<file path="src/rtl/mode_1_pkg.sv">
// mode_1_pkg: shared constants for the mode_1 run/finish signalling pair.
// Holds the FSM state encoding (common to encoder and decoder), the
// decoder error codes and the default run-length counter width.
package mode_1_pkg;

  // Default width of the run-length counter and len output.
  localparam int CNT_W_DEF = 8;

  // FSM state encoding, kept as plain constants so older code can reuse it.
  localparam logic [1:0] ST_IDLE = 2'd0;
  localparam logic [1:0] ST_RUN  = 2'd1;
  localparam logic [1:0] ST_GAP  = 2'd2;
  localparam logic [1:0] ST_ERR  = 2'd3;

  // Error codes latched on entry to ST_ERR.
  localparam logic [1:0] ERR_BOTH   = 2'd0; // r and f high together
  localparam logic [1:0] ERR_ORPHAN = 2'd1; // f with no preceding run
  localparam logic [1:0] ERR_DROP   = 2'd2; // r fell without an f
  localparam logic [1:0] ERR_GAP    = 2'd3; // activity in the quiet cycle

endpackage

</file>
<file path="src/rtl/mode_1_len_hold.sv">
// mode_1_len_hold: valid/ready output register for decoded run lengths.
//
// Valid/ready: a transfer happens on a rising edge where len_valid and
// len_ready are both high. len/len_sat stay stable while len_valid is high
// and len_ready is low, unless a new load overwrites them; an overwrite of
// an untransferred result sets the sticky lost flag.
//
// Ports:
//   clk, rst_n            clock, async active-low reset
//   load                  capture load_len/load_sat this cycle
//   load_len, load_sat    result to capture
//   clr                   clears the sticky lost flag
//   len_ready             downstream accepts this cycle
//   len_valid, len, len_sat   held result
//   lost                  sticky overwrite flag
module mode_1_len_hold #(
  parameter int W = 8
) (
  input  logic         clk,
  input  logic         rst_n,
  input  logic         load,
  input  logic [W-1:0] load_len,
  input  logic         load_sat,
  input  logic         clr,
  input  logic         len_ready,
  output logic         len_valid,
  output logic [W-1:0] len,
  output logic         len_sat,
  output logic         lost
);

  logic         valid_q, valid_d;
  logic [W-1:0] len_q, len_d;
  logic         sat_q, sat_d;
  logic         lost_q, lost_d;
  logic         overwrite;

  // A load while the old result is still waiting and not being taken.
  assign overwrite = load && valid_q && !len_ready;

  always_comb begin
    valid_d = valid_q;
    len_d   = len_q;
    sat_d   = sat_q;
    if (valid_q && len_ready) valid_d = 1'b0;
    if (load) begin
      valid_d = 1'b1;
      len_d   = load_len;
      sat_d   = load_sat;
    end
    if (clr)            lost_d = 1'b0;
    else if (overwrite) lost_d = 1'b1;
    else                lost_d = lost_q;
  end

  always_ff @(posedge clk or negedge rst_n) begin
    if (!rst_n) begin
      valid_q <= 1'b0;
      len_q   <= '0;
      sat_q   <= 1'b0;
      lost_q  <= 1'b0;
    end else begin
      valid_q <= valid_d;
      len_q   <= len_d;
      sat_q   <= sat_d;
      lost_q  <= lost_d;
    end
  end

  assign len_valid = valid_q;
  assign len       = len_q;
  assign len_sat   = sat_q;
  assign lost      = lost_q;

endmodule

</file>
<file path="src/rtl/mode_1_dec.sv">
// mode_1_dec: receive-side decoder for the mode_1 run/finish pair.
// Measures each run of r in clock cycles, delivers the length over a
// valid/ready port and flags protocol violations (sticky err/err_code).
//
// Ports:
//   clk, rst_n        clock, async active-low reset
//   r, f              run level and one-cycle finish pulse from the encoder
//   clr               clears err/lost; leaves the ERR state
//   len_ready         downstream accepts len this cycle
//   len_valid, len, len_sat   decoded result (see mode_1_len_hold)
//   busy              state is RUN
//   err, err_code     sticky error flag and first error code
//   lost              sticky flag, unconsumed result overwritten
module mode_1_dec
  import mode_1_pkg::*;
#(
  parameter int CNT_W = CNT_W_DEF
) (
  input  logic             clk,
  input  logic             rst_n,
  input  logic             r,
  input  logic             f,
  input  logic             clr,
  input  logic             len_ready,
  output logic             len_valid,
  output logic [CNT_W-1:0] len,
  output logic             len_sat,
  output logic             busy,
  output logic             err,
  output logic [1:0]       err_code,
  output logic             lost
);

  localparam logic [CNT_W-1:0] CNT_MAX = '1;

  logic [1:0]       state_q, state_d;
  logic [CNT_W-1:0] cnt_q, cnt_d;
  logic             sat_q, sat_d;
  logic             busy_q, busy_d;
  logic             err_q, err_d;
  logic [1:0]       code_q, code_d;
  logic             load;
  logic             enter_err;
  logic [1:0]       new_code;

  always_comb begin
    state_d   = state_q;
    cnt_d     = cnt_q;
    sat_d     = sat_q;
    load      = 1'b0;
    enter_err = 1'b0;
    new_code  = ERR_BOTH;
    case (state_q)
      ST_IDLE: begin
        if (r && f) begin
          enter_err = 1'b1;
          new_code  = ERR_BOTH;
        end else if (f) begin
          enter_err = 1'b1;
          new_code  = ERR_ORPHAN;
        end else if (r) begin
          state_d = ST_RUN;
          cnt_d   = CNT_W'(1);
          sat_d   = 1'b0;
        end
      end
      ST_RUN: begin
        if (r && f) begin
          enter_err = 1'b1;
          new_code  = ERR_BOTH;
        end else if (r) begin
          // Hold at the maximum and remember that the run overflowed.
          if (cnt_q == CNT_MAX) sat_d = 1'b1;
          else                  cnt_d = cnt_q + 1'b1;
        end else if (f) begin
          state_d = ST_GAP;
          load    = 1'b1;
        end else begin
          enter_err = 1'b1;
          new_code  = ERR_DROP;
        end
      end
      ST_GAP: begin
        if (r || f) begin
          enter_err = 1'b1;
          new_code  = ERR_GAP;
        end else begin
          state_d = ST_IDLE;
        end
      end
      default: begin
        // ERR: r/f ignored; only clr leaves.
        if (clr) state_d = ST_IDLE;
      end
    endcase

    // Partial count is thrown away on any error.
    if (enter_err) begin
      state_d = ST_ERR;
      cnt_d   = '0;
      sat_d   = 1'b0;
    end

    // Entering ERR wins over a same-cycle clr so the error is never missed.
    err_d  = err_q;
    code_d = code_q;
    if (enter_err) begin
      err_d  = 1'b1;
      code_d = new_code;
    end else if (clr) begin
      err_d  = 1'b0;
    end

    busy_d = (state_d == ST_RUN);
  end

  always_ff @(posedge clk or negedge rst_n) begin
    if (!rst_n) begin
      state_q <= ST_IDLE;
      cnt_q   <= '0;
      sat_q   <= 1'b0;
      busy_q  <= 1'b0;
      err_q   <= 1'b0;
      code_q  <= ERR_BOTH;
    end else begin
      state_q <= state_d;
      cnt_q   <= cnt_d;
      sat_q   <= sat_d;
      busy_q  <= busy_d;
      err_q   <= err_d;
      code_q  <= code_d;
    end
  end

  mode_1_len_hold #(.W(CNT_W)) u_hold (
    .clk       (clk),
    .rst_n     (rst_n),
    .load      (load),
    .load_len  (cnt_q),
    .load_sat  (sat_q),
    .clr       (clr),
    .len_ready (len_ready),
    .len_valid (len_valid),
    .len       (len),
    .len_sat   (len_sat),
    .lost      (lost)
  );

  assign busy     = busy_q;
  assign err      = err_q;
  assign err_code = code_q;

endmodule

</file>
<file path="config.mk">
export PLATFORM = ihp-sg13g2
export DESIGN_NAME = mode_1_dec
export DESIGN_NICKNAME = d
export VERILOG_FILES = /design/src/rtl/mode_1_pkg.sv /design/src/rtl/mode_1_len_hold.sv /design/src/rtl/mode_1_dec.sv
export SDC_FILE = /design/constraint.sdc
export NUM_CORES = 1
export LEC_CHECK = 0
export BUFFER_PORTS_ARGS = -buffer_cell sg13g2_buf_2
export CAP_MARGIN = 20
export CORE_MARGIN = 20
export CORE_UTILIZATION = 56
export CTS_CLUSTER_DIAMETER = 60
export DETAILED_ROUTE_END_ITERATION = 12
export PLACE_DENSITY = 0.91
export SYNTH_ARGS = -nofsm -noshare
export SYNTH_HDL_FRONTEND = slang
export SYNTH_HIERARCHICAL = 1
export SYNTH_SLANG_ARGS = --single-unit
</file>
<file path="constraint.sdc">
create_clock -name clk -period 1.1 [get_ports clk]
set_input_delay 0.22 -clock clk [delete_from_list [all_inputs] [get_ports clk]]
set_output_delay 0.22 -clock clk [all_outputs]
set_load 0.01 [all_outputs]
</file>
==> impl_metrics.ini, run 1 <==
[synthesis]
post_synth_num_cell_types = 28
synth-simple-area-share = 0.165
synth-xor-area-share = 0.0123
synth_top_area_cell = dfrbpq_1
synthMuxAreaShare = 0.0776
yosys-top-cells-area = dfrbpq_1 (54%), mux2_1 (6.9%), a21oi_1 (4.6%), o21ai_1 (4.6%), nand2b_1 (2.7%)
netlist.area_leader.share = 0.540
synth-seq-cells = 26
netlist_instances = 128
synth_area_sq_um = 2360
synth_comb_area_leader = simple AND/OR/NAND/NOR gates
synth-seq-area-share = 0.540
synth_warnings = 4
syn-num-nets = 134
synth_area_per_cell_sq_um = 18.4
synth-compound-area-share = 0.139

[grt]
grt_max_degree = 9
grt_pass1_wl_um = 6560
grt_pass1_vias = 1054
grt_overflow_total = 0
antenna_found_initial = 0
grtUsageTotal = 0.0553

[timing]
worst_slack_ps = 77.1
fin_crit_sh = 0.930
fin_worst_hold_slack_ps = 143
hold_viol_final = 0
setup_violations = 0
fmax_mhz = 978
setup_tns_ps = 0
drv_slew = 0
drv_fanout = 0
rsz0062_at_grt = no
skew_ps = 7.05
tightestPinTransition_ps = 209
relSlewSlack = 0.917
post-route-min-period_ps = 1020

[final_layout]
mostFrequentLayoutCells = buf_2 (27), dfrbpq_1 (26), buf_1 (13)
final_common_cell = buf_2
antennaDiodeCount = 0
nets = 172
area_delta_synth_final_pct = 11.4
finalInstanceArea_sq_um = 2630
drive_above_1_share = 0.193

[route]
wl_metal4_um = 146
vias = 1061
via_per_inst = 6.39
initialDrtViolationCount = 112
wire_per_inst_um = 23.9
maxUsedRoutingLayer = Metal4
route.detailed.drc = 0
drt_pass1_iterations = 4
dr_wl_metal3_um = 1680
final_antenna_net_count = 0
finalWirelength_um = 3960
drt-metal2-wl_um = 2140

[critical_path]
max_stage_delay_ps = 260
cp.required_ps = 1160
critPathSlowestCell = dfrbpq_1
startpoint = state_q[0]
crit_fanout = 6
cp_top_family = simple AND/OR/NAND/NOR gates
cp-start-kind = flop
cp-end-kind = flop
critical_path_class = flop to flop
crit_chain = nand2b_2, buf_4, nor4_2, nor4_1, a221oi_1
worst-path-buf-inv = 1
r2r_start = state_q[0]
cp.arrival_ps = 1080

[clock_tree]
htree_levels = 2
cts_setup_buffers = 0
clkLatencyLatePin_ps = 200
ctsRootBufferMaster = buf_2
clock_path_buffers = 2
path_clk_slew_ps = 70
hold_buffers = 0
numCtsBuffers = 5
cts_sinks = 26
cts_tree = built

[placed_design]
dp_slack_ps = 26.5
port_buffers = 20
place_congestion = 0.530
placed_cell_area_sq_um = 2570
dpl.hpwl_um = 3170

[floorplan]
n_tap_cell = 0
io_pins = 21
fp.dieW_um = 105
core_sq_um = 3890
die_area_sq_um = 11000
fp.dieH_um = 105
start_util = 0.607
num_rows = 16

[worst_hold_path]
hp-start = clr
holdCritPathClass = input pin to flop

[pwr]
p_int_w = 0.00193
power_density_nw_per_um2 = 991
p_clk_frac = 0.108
sw_frac_of_total = 0.259
p_comb_frac = 0.277
power.total_w = 0.00260
p_seq_frac = 0.615
p_sw_w = 0.000676
ir_drop_v = 0.00846
cellLeakagePower_nw = 94.5

[status]
status = finished clean

[run]
drv_cap = 0
[power by group through the flow]
stage / clock, W / combinational (W) / sequential [W]
after floorplan: 0 / 0.000441 / 0.00166
after global placement: 0 / 0.000672 / 0.00162
after detailed placement: 0 / 0.000710 / 0.00163
after CTS: 0.000290 / 0.000714 / 0.00160
after global routing: 0.000322 / 0.000799 / 0.00162
final: 0.000281 / 0.000721 / 0.00160
[worst register-to-register path: stages (launching register included)]
cell,delay [ps]
dfrbpq_1,260
nand2b_2,120
buf_4,120
nor4_2,210
nor4_1,90
a221oi_1,90
[per-layer routing]
layer | track usage | vias to the layer above
Metal1 | - | 542
Metal2 | 0.146 | 477
Metal3 | 0.0830 | 42
Metal4 | 0.000904 | 0
Metal5 | 0 | -
[kinds of logic (layout without fill, tap and decap cells)]
| group | after synthesis | in the layout |
|---|---|---|
| AOI/OAI and AO/OA | 33 | 33 |
| DFF | 26 | 26 |
| xor gates and xnor gates | 2 | 2 |
| muxes | 10 | 10 |
| and+or+nand+nor | 42 | 42 |
| buffers and inverters | 15 | 53 |
[what timing repair did]
action | in CTS | in global routing
resized for setup | 0 | 1
endpoints found under the setup margin | 0 | 6
hold endpoints to repair | 0 | 0
[final cells by class]
type / count / area (sq um)
Sequential cell: 26 / 1270
Fill cell: 179 / 1260
Multi-Input combinational cell: 87 / 936
Timing Repair Buffer: 36 / 308
Inverter: 10 / 54.4
Clock buffer: 5 / 45.4
Clock inverter: 2 / 10.9
[cell usage after synthesis]
cell      count
nor4_1        2
buf_8         1
a221oi_1      1
nand3_1       4
mux2_2        1
buf_2         2
nor2b_1       3
and2_1        5
nand2_1       7
a21o_1        3
dfrbpq_1     26
buf_16        1
nand4_1       2
buf_4         1
o21ai_1      12
inv_1        10
a21oi_1      12
xnor2_1       2
and3_1        1
a21oi_2       1
mux2_1        9
or2_1         2
a22oi_1       4
nand3b_1      1
nor4_2        1
nor2_1        6
nand2b_1      7
and4_1        1
[worst paths after layout]
path	cells after the start	slack [ps]	endpoint
worst max-delay path	5	80	cnt_q[0]
worst min-delay path	2	140	u_hold/lost
worst max register to register	5	80	cnt_q[0]
worst min register to register	2	300	sat_q
max in group asynchronous	2	580	sat_q
min in group asynchronous	1	270	u_hold/len[6]
[flip-flops by register name, summed over array words and instances (netlist names)]
register          count
err_code              2
err                   1
state_q               2
busy                  1
u_hold/len_valid      1
cnt_q                 8
u_hold/lost           1
u_hold/len_sat        1
sat_q                 1
u_hold/len            8
[metrics by stage]
stage               utilization  std cells
floorplan                     -        128
global placement          0.660        159
detailed placement        0.660        159
CTS                       0.674        166
global route              0.676        166
finish                    0.676        166
Note: power is estimated with default switching activity, not from simulation.
==> inputs of run 2 (changes only) <==
- ABC_AREA: default -> 1
- CORE_UTILIZATION: 56 -> 33
- PLACE_DENSITY: 0.91 -> 0.62
==> run 2 against run 1 <==
Core utilization decreased by 28 points. Synthesized cell count is 2.3% higher. Worst setup slack gained 19 ps. Critical path type unchanged.
==> impl_metrics.ini, run 2 <==
[floorplan]
io_pins = 21
fp.dieH_um = 122
num_rows = 21
fp.dieW_um = 122
start_util = 0.344
core_sq_um = 6520
die_area_sq_um = 15000
n_tap_cell = 0

[final_layout]
antennaDiodeCount = 0
drive_above_1_share = 0.233
nets = 178
mostFrequentLayoutCells = nand2_1 (30), dfrbpq_1 (23), buf_2 (22)
final_common_cell = nand2_1
utilization = 0.397
area_delta_synth_final_pct = 15.2

[clock_tree]
ctsRootBufferMaster = buf_4
clock_path_buffers = 2
numCtsBuffers = 5
cts_tree = built
htree_levels = 2
cts_sinks = 26
hold_buffers = 0
path_clk_slew_ps = 50
clkLatencyLatePin_ps = 200

[critical_path]
cp.arrival_ps = 1080
cp-start-kind = flop
crit_fanout = 7
cp-end-kind = flop
cp.required_ps = 1180
max_stage_delay_ps = 200
crit_chain = nand2_2, nor3_2, nand3_1, nor2_2, nand2b_2, nand2_2, nand2_1, nand2_1
critical_path_class = flop to flop
cp_top_family = simple AND/OR/NAND/NOR gates
worst-path-buf-inv = 0
critPathSlowestCell = dfrbpq_2

[synthesis]
synth_area_sq_um = 2240
netlist_instances = 131
yosysMostFrequentCell = nand2_1
yosys-top-cells-area = dfrbpq_1 (57%), nand2_1 (9.7%), mux2_1 (7.3%), nor2_1 (3.9%), inv_1 (3.6%)
post_synth_num_cell_types = 21
syn-num-nets = 137
synth-seq-cells = 26
netlist.area_leader.share = 0.568
ys.flop_type = dfrbpq_1
synth_area_per_cell_sq_um = 17.1
synth_top_area_cell = dfrbpq_1
synth-seq-area-share = 0.568
synth_common_cells = nand2_1 (30), dfrbpq_1 (26), inv_1 (15)
synth_warnings = 4

[timing]
hold_viol_final = 0
fmax_mhz = 996
fin_crit_sh = 0.913
skew_ps = 3.64
tightestPinTransition_ps = 250
post-route-min-period_ps = 1000
relSlewSlack = 0.900
setup_violations = 0
drv_slew = 0
drv_fanout = 0
fin_worst_hold_slack_ps = 167
rsz0062_at_grt = no

[status]
status = finished clean

[route]
drt_pass1_iterations = 4
finalWirelength_um = 3740
vias = 958
final_antenna_net_count = 0
wire_per_inst_um = 21.7
route.detailed.drc = 0
via_per_inst = 5.57
initialDrtViolationCount = 67

[grt]
grt_pass1_wl_um = 6050
grt_overflow_total = 0
antenna_found_initial = 0
grtUsageTotal = 0.0359
grt_max_degree = 9
grt_pass1_vias = 987

[pwr]
ir_drop_v = 0.00824
cellLeakagePower_nw = 254
power_density_nw_per_um2 = 995

[run]
drv_cap = 0

[placed_design]
place_congestion = 0.488
dpl.hpwl_um = 2780
port_buffers = 20

[worst_hold_path]
holdCritPathClass = input pin to flop
==> run 2: changes by cell type in the layout (fill, tap and decap cells not counted), moves of 3 or more <==
cell / previous run / this run
nand2_1: 7 / 30
a22oi_1: 4 / 1
nor2_1: 6 / 12
o21ai_1: 12 / 5
dfrbpq_1: 26 / 23
buf_2: 27 / 22
dfrbpq_2: 0 / 3
inv_1: 12 / 17
nand2b_1: 6 / 1
a21oi_1: 12 / 3
and2_1: 5 / 1
nor3_1: 0 / 6
buf_4: 1 / 5
nand2_2: 0 / 3
==> run 2: cell families after synthesis <==
| group | Yosys count | synth area share |
|---|---|---|
| simple gates | 67 | 0.248 |
| flops | 26 | 0.568 |
| buf+inv | 18 | 0.0631 |
| compound gates | 11 | 0.0485 |
| mux | 9 | 0.0728 |
==> run 2: final cells by class <==
type                       instances  area, sq um
timing repair buffer              35          294
inverter                          17         96.2
multi-input combinational         87          833
sequential                        26         1280
fill                             424         3930
clock inverter                     2         10.9
clock buffer                       5         72.6
==> run 2: worst register-to-register path, delay by kind of cell (launching register included) <==
| family | cells | stage delay [ps] |
|---|---|---|
| DFF | 1 | 200 |
| and+or+nand+nor | 8 | 690 |
==> run 2: path summary, 6_finish.rpt <==
kind	startpoint	endpoint	slack, ps	cells past startpoint
max reg2reg	cnt_q[1]	cnt_q[0]	100	8
max	cnt_q[1]	cnt_q[0]	100	8
min reg2reg	u_hold/lost	u_hold/lost	300	2
min in group asynchronous	rst_n	u_hold/len_sat	270	1
min	clr	u_hold/lost	170	2
max in group asynchronous	rst_n	err_code[1]	510	2
==> run 2: timing repair <==
item	CTS	global route
setup buffers	0	5
resized for setup	0	5
endpoints found under the setup margin	0	12
==> run 2: per-layer routing <==
layer   part of all wire  wire length (um)  up-vias  global-route usage
Metal5                 0                 0        -                   0
Metal4             0.026                97        0                   0
Metal3              0.44              1640       17              0.0514
Metal2              0.53              2000      417              0.0984
Metal1                 -                 -      524                   -
==> run 2: metrics by stage <==
step                worst slack, ps  instance area, sq um  cells  setup TNS, ps  power (W)
global route                   11.2                  2590    172              0    0.00272
detailed placement            -38.3                  2460    161           -174    0.00221
global placement               41.2                  2460    161              0    0.00219
floorplan                       172                  2240    131              0    0.00199
finish                         95.9                  2590    172              0    0.00257
CTS                            43.8                  2550    168              0    0.00258
==> run 2: power breakdown <==
group | total, W | internal [W] | switching, W
logic | 0.000597 | 0.000248 | 0.000349
registers | 0.00160 | 0.00153 | 0.0000704
clock network | 0.000374 | 0.000174 | 0.000200
==> inputs of run 3 (changes only) <==
==> constraint.sdc (replaced) <==
create_clock -name clk -period 1.1 [get_ports clk]
set_input_delay 0.11 -clock clk [delete_from_list [all_inputs] [get_ports clk]]
set_output_delay 0.11 -clock clk [all_outputs]
set_load 0.01 [all_outputs]
==> run 3 against run 2 <==
Critical path depth did not move. Critical endpoint is now cnt_q[4]. First-iteration DRC count rose by 9.0%. Worst setup slack got worse by 49 ps. Design area barely moved. Clock-buffer cell count did not move. Core utilization barely moved. Largest power group unchanged. Hold slack got worse by 110 ps. Register-to-register slack got worse by 50 ps. Maximum frequency fell by 4.6%. Global-route usage rose by 0.12 points. Final cell count did not move. Highest routed layer unchanged. Sequential share of layout area barely moved. Critical path type unchanged.
==> impl_metrics.ini, run 3 (synthesized netlist as in run 2, its figures left out) <==
[status]
status = finished clean

[floorplan]
io_pins = 21
n_tap_cell = 0
fp.dieW_um = 122
start_util = 0.344
die_area_sq_um = 15000
core_sq_um = 6520
num_rows = 21
fp.dieH_um = 122

[final_layout]
drive_above_1_share = 0.233
finalInstanceArea_sq_um = 2590
area_delta_synth_final_pct = 15.3
mostFrequentLayoutCells = nand2_1 (29), dfrbpq_1 (23), buf_2 (21)
nets = 178
antennaDiodeCount = 0
final_common_cell = nand2_1

[route]
finalWirelength_um = 3840
via_per_inst = 5.64
wire_per_inst_um = 22.3
vias = 970
drt_pass1_iterations = 4
final_antenna_net_count = 0
route.detailed.drc = 0
initialDrtViolationCount = 73

[placed_design]
place_congestion = 0.487
dpl.hpwl_um = 2860
dp_slack_ps = 39.1
port_buffers = 20
placed_cell_area_sq_um = 2450

[grt]
antenna_found_initial = 0
grt_pass1_vias = 974
grt_max_degree = 9
grt_pass1_wl_um = 6140
grtUsageTotal = 0.0371
grt_overflow_total = 0

[critical_path]
crit_fanout = 7
cp-start-kind = flop
cp.arrival_ps = 1130
cp-end-kind = flop
critical_path_class = flop to flop
cp.required_ps = 1180

[timing]
rsz0062_at_grt = yes
skew_ps = 4.06
post-route-min-period_ps = 1050
fmax_mhz = 950
relSlewSlack = 0.900
drv_slew = 0
hold_viol_final = 0
setup_tns_ps = 0
tightestPinTransition_ps = 250
setup_violations = 0
worst_slack_ps = 47.2
drv_fanout = 0
fin_crit_sh = 0.957

[pwr]
power.total_w = 0.00258
cellLeakagePower_nw = 254
power_density_nw_per_um2 = 998
ir_drop_v = 0.00424

[clock_tree]
htree_levels = 2
hold_buffers = 0
cts_tree = built
cts_sinks = 26
numCtsBuffers = 5
clkLatencyLatePin_ps = 200
ctsRootBufferMaster = buf_4
path_clk_slew_ps = 50
clock_path_buffers = 2

[worst_hold_path]
holdCritPathClass = input pin to flop

[run]
drv_cap = 0
## run 3: cell types whose count changed in the layout (fill, tap and decap cells not counted)
cell | previous run | this run
buf_1 | 13 | 14
nand2_1 | 30 | 29
buf_2 | 22 | 21
nand2_2 | 3 | 4
## run 3: where the power goes
group	switching (W)	total (W)	internal, W
clock network	0.000200	0.000374	0.000174
logic	0.000362	0.000611	0.000249
registers	0.0000688	0.00160	0.00153
## run 3: path summary, 6_finish.rpt
check,start,end,slack [ps],depth (start not counted)
worst max-delay path,cnt_q[3],cnt_q[4],50,8
worst min-delay path,clr,u_hold/lost,50,2
worst max register to register,cnt_q[3],cnt_q[4],50,8
worst min register to register,u_hold/lost,u_hold/lost,290,2
max in group asynchronous,rst_n,sat_q,650,2
min in group asynchronous,rst_n,u_hold/len[5],160,1
## run 3: what timing repair did
action,CTS,global route
resized for setup,0,5
setup buffers,0,6
endpoints found under the setup margin,0,8
## run 3: area by class of cell
class | instances | area, sq um
repair buffers | 35 | 292
clock buffers | 5 | 72.6
inverters | 17 | 96.2
flip-flops and latches | 26 | 1280
multi-input cells | 87 | 836
clock inverters | 2 | 10.9
fillers | 420 | 3930
## run 3: worst max-delay path: stages (launching register included)
cell and delay (ps):
dfrbpq_1 220, inv_1 60, nor3_2 140, nand3_1 170, nor2_2 110, nand2b_2 60, nand2_2 80, nand2_1 70
nand2_1 40
## run 3: per-stage QoR
step            util  hold slack, ps  std cells
2_1_floorplan      -             163        131
3_3_place_gp   0.376             252        159
5_1_grt        0.397            38.0        172
3_5_place_dp   0.376             256        159
6_report       0.397            53.5        172
4_1_cts        0.388            47.6        166
## run 3: per-layer routing
metal / routed length (um) / global-route usage / vias up / part of all wire
Metal1: - / - / 520 / -
Metal2: 2160 / 0.104 / 440 / 0.56
Metal3: 1650 / 0.0516 / 10 / 0.43
Metal4: 40 / 0 / 0 / 0.010
Metal5: 0 / 0 / - / 0
